## src/rtl/chk_fifo.sv

```systemverilog
// chk_fifo: show-ahead FIFO with wrap-bit pointers
// Ports: clk_i/rst_ni clock and async active-low reset, clr_i sync flush,
//        push_i/data_i write side, pop_i/data_o read side (data_o is the head), full_o/empty_o occupancy.
module chk_fifo #(
  parameter int W = 8,
  parameter int DEPTH = 4
) (
  input  logic         clk_i,
  input  logic         rst_ni,
  input  logic         clr_i,
  input  logic         push_i,
  input  logic         pop_i,
  input  logic [W-1:0] data_i,
  output logic [W-1:0] data_o,
  output logic         full_o,
  output logic         empty_o
);
  localparam int AW = $clog2(DEPTH);
  logic [W-1:0] mem_q [DEPTH];
  logic [AW:0] wptr_q, rptr_q;
  always_ff @(posedge clk_i or negedge rst_ni) begin
    if (!rst_ni) begin
      wptr_q <= '0;
      rptr_q <= '0;
    end else if (clr_i) begin
      wptr_q <= '0;
      rptr_q <= '0;
    end else begin
      if (push_i) wptr_q <= wptr_q + (AW+1)'(1);
      if (pop_i) rptr_q <= rptr_q + (AW+1)'(1);
    end
  end
  always_ff @(posedge clk_i) begin
    if (push_i && !clr_i) mem_q[wptr_q[AW-1:0]] <= data_i;
  end
  assign data_o = mem_q[rptr_q[AW-1:0]];
  assign empty_o = wptr_q == rptr_q;
  // same slot index but different lap bit means the writer is a full lap ahead
  assign full_o = (wptr_q[AW] != rptr_q[AW]) && (wptr_q[AW-1:0] == rptr_q[AW-1:0]);
endmodule

```

## config.mk

```make
export PLATFORM = ihp-sg13g2
export DESIGN_NAME = chk_fifo
export DESIGN_NICKNAME = d
export VERILOG_FILES = /design/src/rtl/chk_fifo.sv
export SDC_FILE = /design/constraint.sdc
export NUM_CORES = 1
export LEC_CHECK = 0
export BUFFER_PORTS_ARGS = -buffer_cell sg13g2_buf_2
export CORE_UTILIZATION = 60
export CTS_CLUSTER_SIZE = 6
export DETAILED_ROUTE_END_ITERATION = 12
export MAX_ROUTING_LAYER = Metal4
export PLACE_DENSITY = 0.82
export SLEW_MARGIN = 20
export SYNTH_ARGS = -nofsm -noshare
export SYNTH_HDL_FRONTEND = slang
export SYNTH_SLANG_ARGS = --single-unit
```

## constraint.sdc

```tcl
create_clock -name clk_i -period 2.1 [get_ports clk_i]
set_input_delay 0.42 -clock clk_i [delete_from_list [all_inputs] [get_ports clk_i]]
set_output_delay 0.42 -clock clk_i [all_outputs]
set_load 0.1 [all_outputs]
```

==> flow_summary.json, run 1 <==
{
  "final_layout_size_suffix_gt1_frac": 0.200,
  "max-cap-violations": 0,
  "critical_path.startpoint_type": "register",
  "antenna_cells_inserted": 0,
  "detail_route.drc_violations": 0,
  "routed_length_per_placed_instance_um": 26.3,
  "grt_overflow_total": 0,
  "num_tap_cells": 0,
  "drv_fanout": 0,
  "dominantRegCellSynth": "dfrbpq_1",
  "cts_made_buffers": 9,
  "layout.nets": 188,
  "layout_worst_path_cycle_share": 0.794,
  "tritoncts_num_sinks": 38,
  "status": "completed",
  "detail_route.iter0.violations": 47,
  "post_synth_xor_area_fraction": 0.0421,
  "final_clock_skew_ns": 0.00576,
  "seq_power_share": 0.628,
  "io_pins": 23,
  "critical_path_peak_fanout": 8,
  "cpPeakStageDelay_ns": 0.31,
  "final-hold-violation-count": 0,
  "post-route-cell-area_sq_um": 3650,
  "fraction_of_the_mapped_netlist_area_in_simple_logic_gates": 0.0562,
  "cp_common_cell": "buf_2",
  "critical_path_arrival_ns": 1.25,
  "power_switching_share": 0.238,
  "post_cts.resized_instances": 0,
  "dp_hpwl_um": 3420,
  "synth_mux_area_frac": 0.286,
  "cpLargestDelayFamily": "buffers and inverters",
  "initial_utilization": 0.637,
  "post_cts.repair.setup_buffers": 0,
  "clk_pin_slew_ns": 0.04,
  "crit_path_top_delay_cell": "dfrbpq_1",
  "final_cell_mix": "dfrbpq_1, mux2_1, tiehi",
  "drt-pass1-iter-count": 4,
  "netlist_area_pre_place_sq_um": 3100,
  "track_usage": 0.0858,
  "postPlaceCellArea_sq_um": 3510,
  "post-route-min-period_ns": 1.67,
  "yosysWarningCount": 1,
  "postSynthAreaPerCell_sq_um": 27.7,
  "synth_compound_area_frac": 0,
  "path_buf_inv": 2,
  "internal_power_uw": 1560,
  "setup_total_negative_slack_ns": 0,
  "yosys_register_bits": 38,
  "route.final.wire_length_um": 4600,
  "cts_hold_buffers": 0,
  "synth_cell_types": 17,
  "sequential_cell_area_fraction_in_the_yosys_report": 0.600,
  "row_count": 18,
  "h_tree_level_count": 3,
  "die_height_um": 107,
  "setup.reg_to_reg.worst_slack_ns": 0.98,
  "die-area_sq_um": 11400,
  "setup-violations-final": 0,
  "gate_count_post_synth": 112,
  "layout.cells.most_common": "dfrbpq_1",
  "metal2_length_um": 2540,
  "combinational_family_with_the_most_area_after_synthesis": "multiplexers",
  "antenna_violating_nets_post_route": 0,
  "clock_tree.buffer_depth": 2,
  "pwr_density_cell_nw_per_um2": 559,
  "p_leak_uw": 0.0960,
  "tritoncts": "done",
  "routed-via-count": 987,
  "vdd.ir_drop.worst_v": 0.00492,
  "metal4RoutedLength_um": 23,
  "total_power_uw": 2040,
  "placeableCoreArea_sq_um": 4870,
  "port_buffers": 22,
  "finalWeightedCongestion": 0.571,
  "hold_path.class": "reg2reg",
  "switchingPower_uw": 487,
  "antenna_found_initial": 0,
  "synthToLayoutAreaGrowth_pct": 17.8,
  "routed_via_density": 5.64,
  "width_of_the_chip_um": 107,
  "top_layer": "Metal4",
  "combinationalPowerShare": 0.217,
  "clk-insertion-delay-late_ns": 0.22,
  "cts-root-buf": "buf_4",
  "crit_required_ns": 1.68,
  "dpl.cell_count": 164,
  "worstMarginPinSlew_ns": 0.440,
  "final_setup_margin_ns": 0.433,
  "grt_setup_unrepaired": "no",
  "dr_wl_metal3_um": 2030,
  "timing.critical_path.cells": "buf_2 > mux4_1 > buf_2",
  "worstSetupPathType": "reg2out",
  "grt_max_degree": 9,
  "instances_no_fill": 175,
  "share_clk_of_total_power": 0.155,
  "grt_first_pass_wirelength_um": 7300,
  "via_count_of_the_first_global_routing_pass": 1114,
  "timing_max_transition_violations_final": 0,
  "cp-end-kind": "output pin",
  "max_freq_mhz": 600,
  "placement.setup.worst_slack_ns": 0.670,
  "slew_headroom": 0.824
}
==> registers in the layout, indices dropped and copies added (netlist names) <==
name / flops
mem_q: 32
rptr_q: 3
wptr_q: 3
==> cell families (layout without fill, tap and decap cells) <==
| kind of cell | Yosys count | after routing |
|---|---|---|
| AND/OR/NAND/NOR | 19 | 19 |
| multiplexers | 40 | 40 |
| XOR/XNOR | 9 | 9 |
| flip-flops | 38 | 38 |
| buffers and inverters | 5 | 37 |
| other | 1 | 32 |
==> Yosys cell counts, drive strengths merged, types with 2 or more instances <==
| master | number | share of area |
|---|---|---|
| dfrbpq | 38 | 0.60 |
| mux2 | 32 | 0.19 |
| nand2 | 3 | 0.0070 |
| nor2 | 9 | 0.022 |
| mux4 | 8 | 0.098 |
| buf | 4 | 0.012 |
| xnor2 | 5 | 0.023 |
| nand3 | 2 | 0.0059 |
| nand2b | 2 | 0.0076 |
| xor2 | 4 | 0.019 |
==> power groups by stage <==
| stage | Combinational (uW) | Sequential, uW | Clock (uW) |
|---|---|---|---|
| after floorplan | 398 | 1270 | 0 |
| after global placement | 437 | 1290 | 0 |
| after detailed placement | 445 | 1300 | 0 |
| after CTS | 447 | 1290 | 322 |
| after global routing | 467 | 1300 | 355 |
| final | 443 | 1280 | 316 |
==> layer usage <==
| metal | vias up | GRT usage |
|---|---|---|
| Metal5 | - | - |
| Metal1 | 532 | - |
| Metal3 | 8 | 0.0961 |
| Metal2 | 447 | 0.158 |
| Metal4 | 0 | 0 |
==> per-stage QoR <==
stage	utilization	hold slack (ns)
floorplan	-	0.299
global placement	0.722	0.309
detailed placement	0.722	0.309
CTS	0.751	0.322
global route	0.751	0.330
finish	0.751	0.318
==> worst paths after layout <==
kind                          endpoint        start  cells past startpoint
max in group asynchronous    rptr_q[1]       rst_ni                      1
hold / removal             mem_q[2][6]  mem_q[2][6]                      1
setup / recovery             data_o[7]    rptr_q[0]                      3
setup reg to reg           mem_q[1][6]    wptr_q[0]                      3
hold reg to reg            mem_q[2][6]  mem_q[2][6]                      1
min in group asynchronous    wptr_q[2]       rst_ni                      1
==> area by class of cell <==
type / instances / area (sq um)
sequential: 38 / 1860
fill: 209 / 1210
multi-input combinational: 68 / 1190
tie: 32 / 232
timing repair buffer: 25 / 223
clock buffer: 9 / 131
clock inverter: 2 / 10.9
inverter: 1 / 5.44
Power figures use the tool's default switching activity.
==> run 2, diff against run 1 <==
--- a/config.mk
+++ b/config.mk
@@ -6,11 +6,11 @@
 export NUM_CORES = 1
 export LEC_CHECK = 0
 export BUFFER_PORTS_ARGS = -buffer_cell sg13g2_buf_2
-export CORE_UTILIZATION = 60
+export CORE_UTILIZATION = 56
 export CTS_CLUSTER_SIZE = 6
 export DETAILED_ROUTE_END_ITERATION = 12
 export MAX_ROUTING_LAYER = Metal4
-export PLACE_DENSITY = 0.82
+export PLACE_DENSITY = 0.77
 export SLEW_MARGIN = 20
 export SYNTH_ARGS = -nofsm -noshare
 export SYNTH_HDL_FRONTEND = slang
==> constraint.sdc (replaced) <==
create_clock -name clk_i -period 1.6 [get_ports clk_i]
set_input_delay 0.32 -clock clk_i [delete_from_list [all_inputs] [get_ports clk_i]]
set_output_delay 0.32 -clock clk_i [all_outputs]
set_load 0.1 [all_outputs]
==> run 2 against run 1 <==
  * Critical path depth unchanged
  * Die area up 4.8%
  * Clock skew down 0.0010 ns
  * Core utilization down 5.7 points
  * Combinational power up 32%
==> flow_summary.json, run 2 (synthesis gave the netlist of run 1 again) <==
{
  "grt_first_pass_wirelength_um": 7730,
  "antenna_cells_inserted": 0,
  "status": "completed",
  "placeableCoreArea_sq_um": 5310,
  "cts-root-buf": "buf_4",
  "setup-violations-final": 0,
  "finalWeightedCongestion": 0.613,
  "critical_path_arrival_ns": 1.22,
  "combinationalPowerShare": 0.217,
  "fillCellCount": 234,
  "switchingPower_uw": 651,
  "detail_route.iter0.violations": 63,
  "detail_route.drc_violations": 0,
  "routed-via-count": 1013,
  "instances_no_fill": 178,
  "grt_overflow_total": 0,
  "max-cap-violations": 0,
  "share_clk_of_total_power": 0.156,
  "clk-insertion-delay-late_ns": 0.22,
  "crit_required_ns": 1.28,
  "path_buf_inv": 2,
  "synthToLayoutAreaGrowth_pct": 18.7,
  "antenna_violating_nets_post_route": 0,
  "cp-end-kind": "output pin",
  "tritoncts": "done",
  "initial_utilization": 0.584,
  "crit_path_top_delay_cell": "dfrbpq_1",
  "hold_path.class": "in2reg",
  "worstSetupPathType": "reg2out",
  "drv_fanout": 0,
  "drt-pass1-iter-count": 4,
  "setup_total_negative_slack_ns": 0,
  "critical_path_peak_fanout": 8,
  "worstMarginPinSlew_ns": 0.305,
  "clock_tree.buffer_depth": 2,
  "port_buffers": 22,
  "critical_path.startpoint_type": "register",
  "p_leak_uw": 0.125,
  "layout.cells.most_common": "dfrbpq_1",
  "io_pins": 23,
  "timing.critical_path.cells": "buf_4 > mux4_1 > buf_2",
  "number_of_flip_flops_in_the_largest_register": 32,
  "cpLargestDelayFamily": "buffers and inverters",
  "cpPeakStageDelay_ns": 0.32,
  "clk_pin_slew_ns": 0.04,
  "post-route-cell-area_sq_um": 3680,
  "dp_hpwl_um": 3600,
  "num_tap_cells": 0,
  "layout.core_utilization": 0.693,
  "layout_worst_path_cycle_share": 0.961,
  "final_layout_size_suffix_gt1_frac": 0.197,
  "seq_power_share": 0.627,
  "die-area_sq_um": 12000,
  "final_cell_mix": "dfrbpq_1, mux2_1, tiehi",
  "row_count": 19,
  "vdd.ir_drop.worst_v": 0.00598,
  "timing_max_transition_violations_final": 0,
  "h_tree_level_count": 3,
  "pwr_density_cell_nw_per_um2": 732,
  "grt_max_degree": 9,
  "dpl.cell_count": 167,
  "cts_made_buffers": 9,
  "final-hold-violation-count": 0,
  "routed_via_density": 5.69,
  "final_clock_skew_ns": 0.00475,
  "post-route-min-period_ns": 1.54,
  "via_count_of_the_first_global_routing_pass": 1149,
  "routed_length_per_placed_instance_um": 27.2,
  "grt_setup_unrepaired": "no",
  "tritoncts_num_sinks": 38,
  "antenna_found_initial": 0,
  "max_freq_mhz": 650,
  "internal_power_uw": 2040,
  "route.final.wire_length_um": 4850,
  "postPlaceCellArea_sq_um": 3530,
  "layout.nets": 191,
  "power_switching_share": 0.242,
  "die_height_um": 109,
  "track_usage": 0.0853,
  "hold_ws_ns": 0.283,
  "slew_headroom": 0.879,
  "width_of_the_chip_um": 109,
  "post_cts.repair.setup_buffers": 0
}
==> run 2: timing repair <==
| action | CTS | global route |
|---|---|---|
| setup endpoints to repair | 0 | 5 |
| hold endpoints to repair | 0 | 0 |
| hold buffers | 0 | 0 |
| gates resized for setup | 0 | 1 |
==> run 2: cell type report <==
cell class              instances  area, sq um  share of cell area
flip-flops and latches         38         1860               0.506
multi-input cells              68         1190               0.323
repair buffers                 28          250              0.0680
tie cells                      32          232              0.0631
clock buffers                   9          131              0.0355
clock inverters                 2         10.9             0.00296
inverters                       1         5.44             0.00148
==> run 2: final timing paths <==
kind | cells past startpoint | start | end | slack [ns]
max | 3 | rptr_q[0] | data_o[3] | 0.06
min | 2 | clr_i | wptr_q[1] | 0.28
max reg2reg | 4 | wptr_q[0] | mem_q[1][2] | 0.55
min reg2reg | 1 | mem_q[3][2] | mem_q[3][2] | 0.32
max in group asynchronous | 1 | rst_ni | wptr_q[0] | 1.24
min in group asynchronous | 1 | rst_ni | wptr_q[2] | 0.33
==> run 2: routing by layer <==
metal | track usage | wire [um] | share of wire | up-vias
Metal1 | - | - | - | 542
Metal2 | 0.160 | 2640 | 0.55 | 462
Metal3 | 0.0933 | 2150 | 0.44 | 9
Metal4 | 0 | 51 | 0.011 | 0
Metal5 | - | 0 | 0 | -
==> run 2: stage by stage <==
| step | power (uW) | setup WS (ns) |
|---|---|---|
| floorplan | 2190 | 0.168 |
| global placement | 2270 | 0.298 |
| detailed placement | 2290 | 0.254 |
| CTS | 2710 | 0.0132 |
| global route | 2790 | 0.0114 |
| finish | 2700 | 0.0617 |
==> run 2: power groups by stage <==
| stage | Sequential (uW) | Clock [uW] | Combinational (uW) |
|---|---|---|---|
| after floorplan | 1660 | 0 | 522 |
| after global placement | 1700 | 0 | 575 |
| after detailed placement | 1710 | 0 | 585 |
| after CTS | 1690 | 429 | 589 |
| after global routing | 1710 | 467 | 618 |
| final | 1690 | 421 | 585 |
==> run 3, diff against run 2 <==
--- a/config.mk
+++ b/config.mk
@@ -6,11 +6,13 @@
 export NUM_CORES = 1
 export LEC_CHECK = 0
 export BUFFER_PORTS_ARGS = -buffer_cell sg13g2_buf_2
-export CORE_UTILIZATION = 56
+export CORE_UTILIZATION = 51
 export CTS_CLUSTER_SIZE = 6
 export DETAILED_ROUTE_END_ITERATION = 12
+export GPL_ROUTABILITY_DRIVEN = 0
 export MAX_ROUTING_LAYER = Metal4
-export PLACE_DENSITY = 0.77
+export PLACE_DENSITY = 0.74
+export REMOVE_ABC_BUFFERS = 1
 export SLEW_MARGIN = 20
 export SYNTH_ARGS = -nofsm -noshare
 export SYNTH_HDL_FRONTEND = slang
==> constraint.sdc (replaced) <==
create_clock -name clk_i -period 1.2 [get_ports clk_i]
set_input_delay 0.24 -clock clk_i [delete_from_list [all_inputs] [get_ports clk_i]]
set_output_delay 0.24 -clock clk_i [all_outputs]
set_load 0.1 [all_outputs]
==> run 3 against run 2 <==
  * Final cell count grew 3.4%
  * Wire length shrank 4.3%
  * Critical path type unchanged
  * Critical path depth is the same
  * Sequential power grew 33%
  * Global-route usage shrank 0.76 points
  * Via count shrank 0.79%
  * Clock power grew 32%
  * Clock-buffer cell count is the same
  * Clock skew shrank 0.00067 ns
  * Total power grew 37%
  * Hold slack lost 0.086 ns
  * Largest power group unchanged
  * Die area grew 6.6%
  * Largest cell class unchanged
==> flow_summary.json, run 3 (synthesis gave the netlist of run 1 again) <==
{
  "die-area_sq_um": 12800,
  "route.final.wire_length_um": 4640,
  "worstMarginPinSlew_ns": 0.206,
  "critical_path.startpoint_type": "register",
  "grt_first_pass_wirelength_um": 7440,
  "clk-insertion-delay-late_ns": 0.22,
  "tritoncts_num_sinks": 38,
  "cp_common_cell": "buf_4",
  "timing_max_transition_violations_final": 0,
  "detail_route.drc_violations": 0,
  "antenna_violating_nets_post_route": 0,
  "initial_utilization": 0.531,
  "min_delay_path_depth": 2,
  "reg2reg_depth": 4,
  "h_tree_level_count": 3,
  "final_cell_mix": "dfrbpq_1, mux2_1, tiehi",
  "clk_pin_slew_ns": 0.04,
  "final-hold-violation-count": 0,
  "crit_path_top_delay_cell": "dfrbpq_1",
  "number_of_flip_flops_in_the_largest_register": 32,
  "max_freq_mhz": 858,
  "combinationalPowerShare": 0.240,
  "critical_path_arrival_ns": 0.93,
  "routed-via-count": 1005,
  "post-route-min-period_ns": 1.17,
  "layout_worst_path_cycle_share": 0.972,
  "p_leak_uw": 0.151,
  "seq_power_share": 0.609,
  "clock_tree.buffer_depth": 2,
  "cp-end-kind": "output pin",
  "final_layout_size_suffix_gt1_frac": 0.228,
  "die_height_um": 113,
  "io_pins": 23,
  "pwr_density_cell_nw_per_um2": 949,
  "placeableCoreArea_sq_um": 5840,
  "grt_max_degree": 9,
  "max-cap-violations": 0,
  "setup.reg_to_reg.worst_slack_ns": 0.26,
  "fillCellCount": 264,
  "port_buffers": 22,
  "row_count": 20,
  "switchingPower_uw": 873,
  "tritoncts": "done",
  "share_clk_of_total_power": 0.151,
  "width_of_the_chip_um": 113,
  "track_usage": 0.0777,
  "layout.nets": 197,
  "status": "completed",
  "via_count_of_the_first_global_routing_pass": 1141,
  "worst_hold_startpoint": "clr_i",
  "routed_via_density": 5.46,
  "grt_setup_unrepaired": "yes",
  "power_switching_share": 0.237,
  "hold_path.class": "in2reg",
  "routed_length_per_placed_instance_um": 25.2,
  "drv_fanout": 0,
  "final_setup_margin_ns": 0.0341,
  "antenna_found_initial": 0,
  "final-seq-area_sq_um": 1870,
  "timing.critical_path.cells": "buf_4 > mux4_1 > buf_4",
  "detail_route.iter0.violations": 43,
  "crit_required_ns": 0.96,
  "num_tap_cells": 0,
  "layout.cells.most_common": "dfrbpq_1",
  "placement.setup.worst_slack_ns": 0.129,
  "antenna_cells_inserted": 0,
  "setup-violations-final": 0,
  "cts_hold_buffers": 0,
  "vdd.ir_drop.worst_v": 0.00422,
  "crit-reg2reg-launch": "wptr_q[1]",
  "synthToLayoutAreaGrowth_pct": 25.2,
  "slew_headroom": 0.918,
  "grt_overflow_total": 0,
  "worstSetupPathType": "reg2out",
  "final_clock_skew_ns": 0.00408,
  "multi_input_area_sq_um": 1190,
  "cts_made_buffers": 9,
  "cts-root-buf": "buf_4",
  "internal_power_uw": 2810,
  "drt-pass1-iter-count": 4,
  "total_power_uw": 3680,
  "critical_path_peak_fanout": 8,
  "cpPeakStageDelay_ns": 0.23,
  "worstReg2RegEnd": "mem_q[0][4]",
  "whs_endpoint": "wptr_q[0]"
}
-- run 3: per-layer routing --
layer	up-vias	track usage	routed length, um
Metal5	-	-	0
Metal4	0	0	34
Metal3	7	0.0892	1890
Metal2	444	0.140	2720
Metal1	554	-	-
-- run 3: worst max-delay path by stage --
stage	startpoint	to	slack [ns]	cells after the start
finish	rptr_q[1]	data_o[1]	0.03	3
global route	rptr_q[0]	full_o	-0.03	5
CTS	rptr_q[0]	full_o	0.001	5
detailed placement	clr_i	mem_q[0][4]	0.13	5
global placement	clr_i	mem_q[2][2]	0.16	5
floorplan	rptr_q[0]	full_o	-0.32	3
-- run 3: power by group through the flow --
stage	logic, uW	registers [uW]	clock network [uW]
global placement	819	2250	0
CTS	883	2250	574
detailed placement	830	2270	0
finish	883	2250	557
floorplan	677	2230	0
global route	928	2270	631
-- run 3: cell type report --
class / instances / share of cell area
multi-input cells: 68 / 0.307
inverters: 1 / 0.00140
clock inverters: 2 / 0.00280
repair buffers: 34 / 0.114
flip-flops and latches: 38 / 0.481
clock buffers: 9 / 0.0336
tie cells: 32 / 0.0598
-- run 3: metrics by stage --
stage               utilization  TNS, ns  hold slack [ns]  cells  cell area (sq um)
CTS                       0.660        0            0.188    183               3860
finish                    0.665        0            0.197    184               3880
detailed placement        0.626        0            0.309    172               3660
global placement          0.626        0            0.308    172               3660
floorplan                     -   -0.553            0.296    139               3290
global route              0.665   -0.196            0.190    184               3880
-- run 3: what timing repair did --
item / in CTS / in global routing
gates resized for setup: 12 / 5
setup buffers: 0 / 1
setup endpoints to repair: 10 / 10
pin swaps: 0 / 1
-- run 3: critical path: cells and delay by family (launching register included) --
kind | cells | cell delay (ns)
DFF | 1 | 0.23
buffers and inverters | 2 | 0.32
muxes | 1 | 0.16
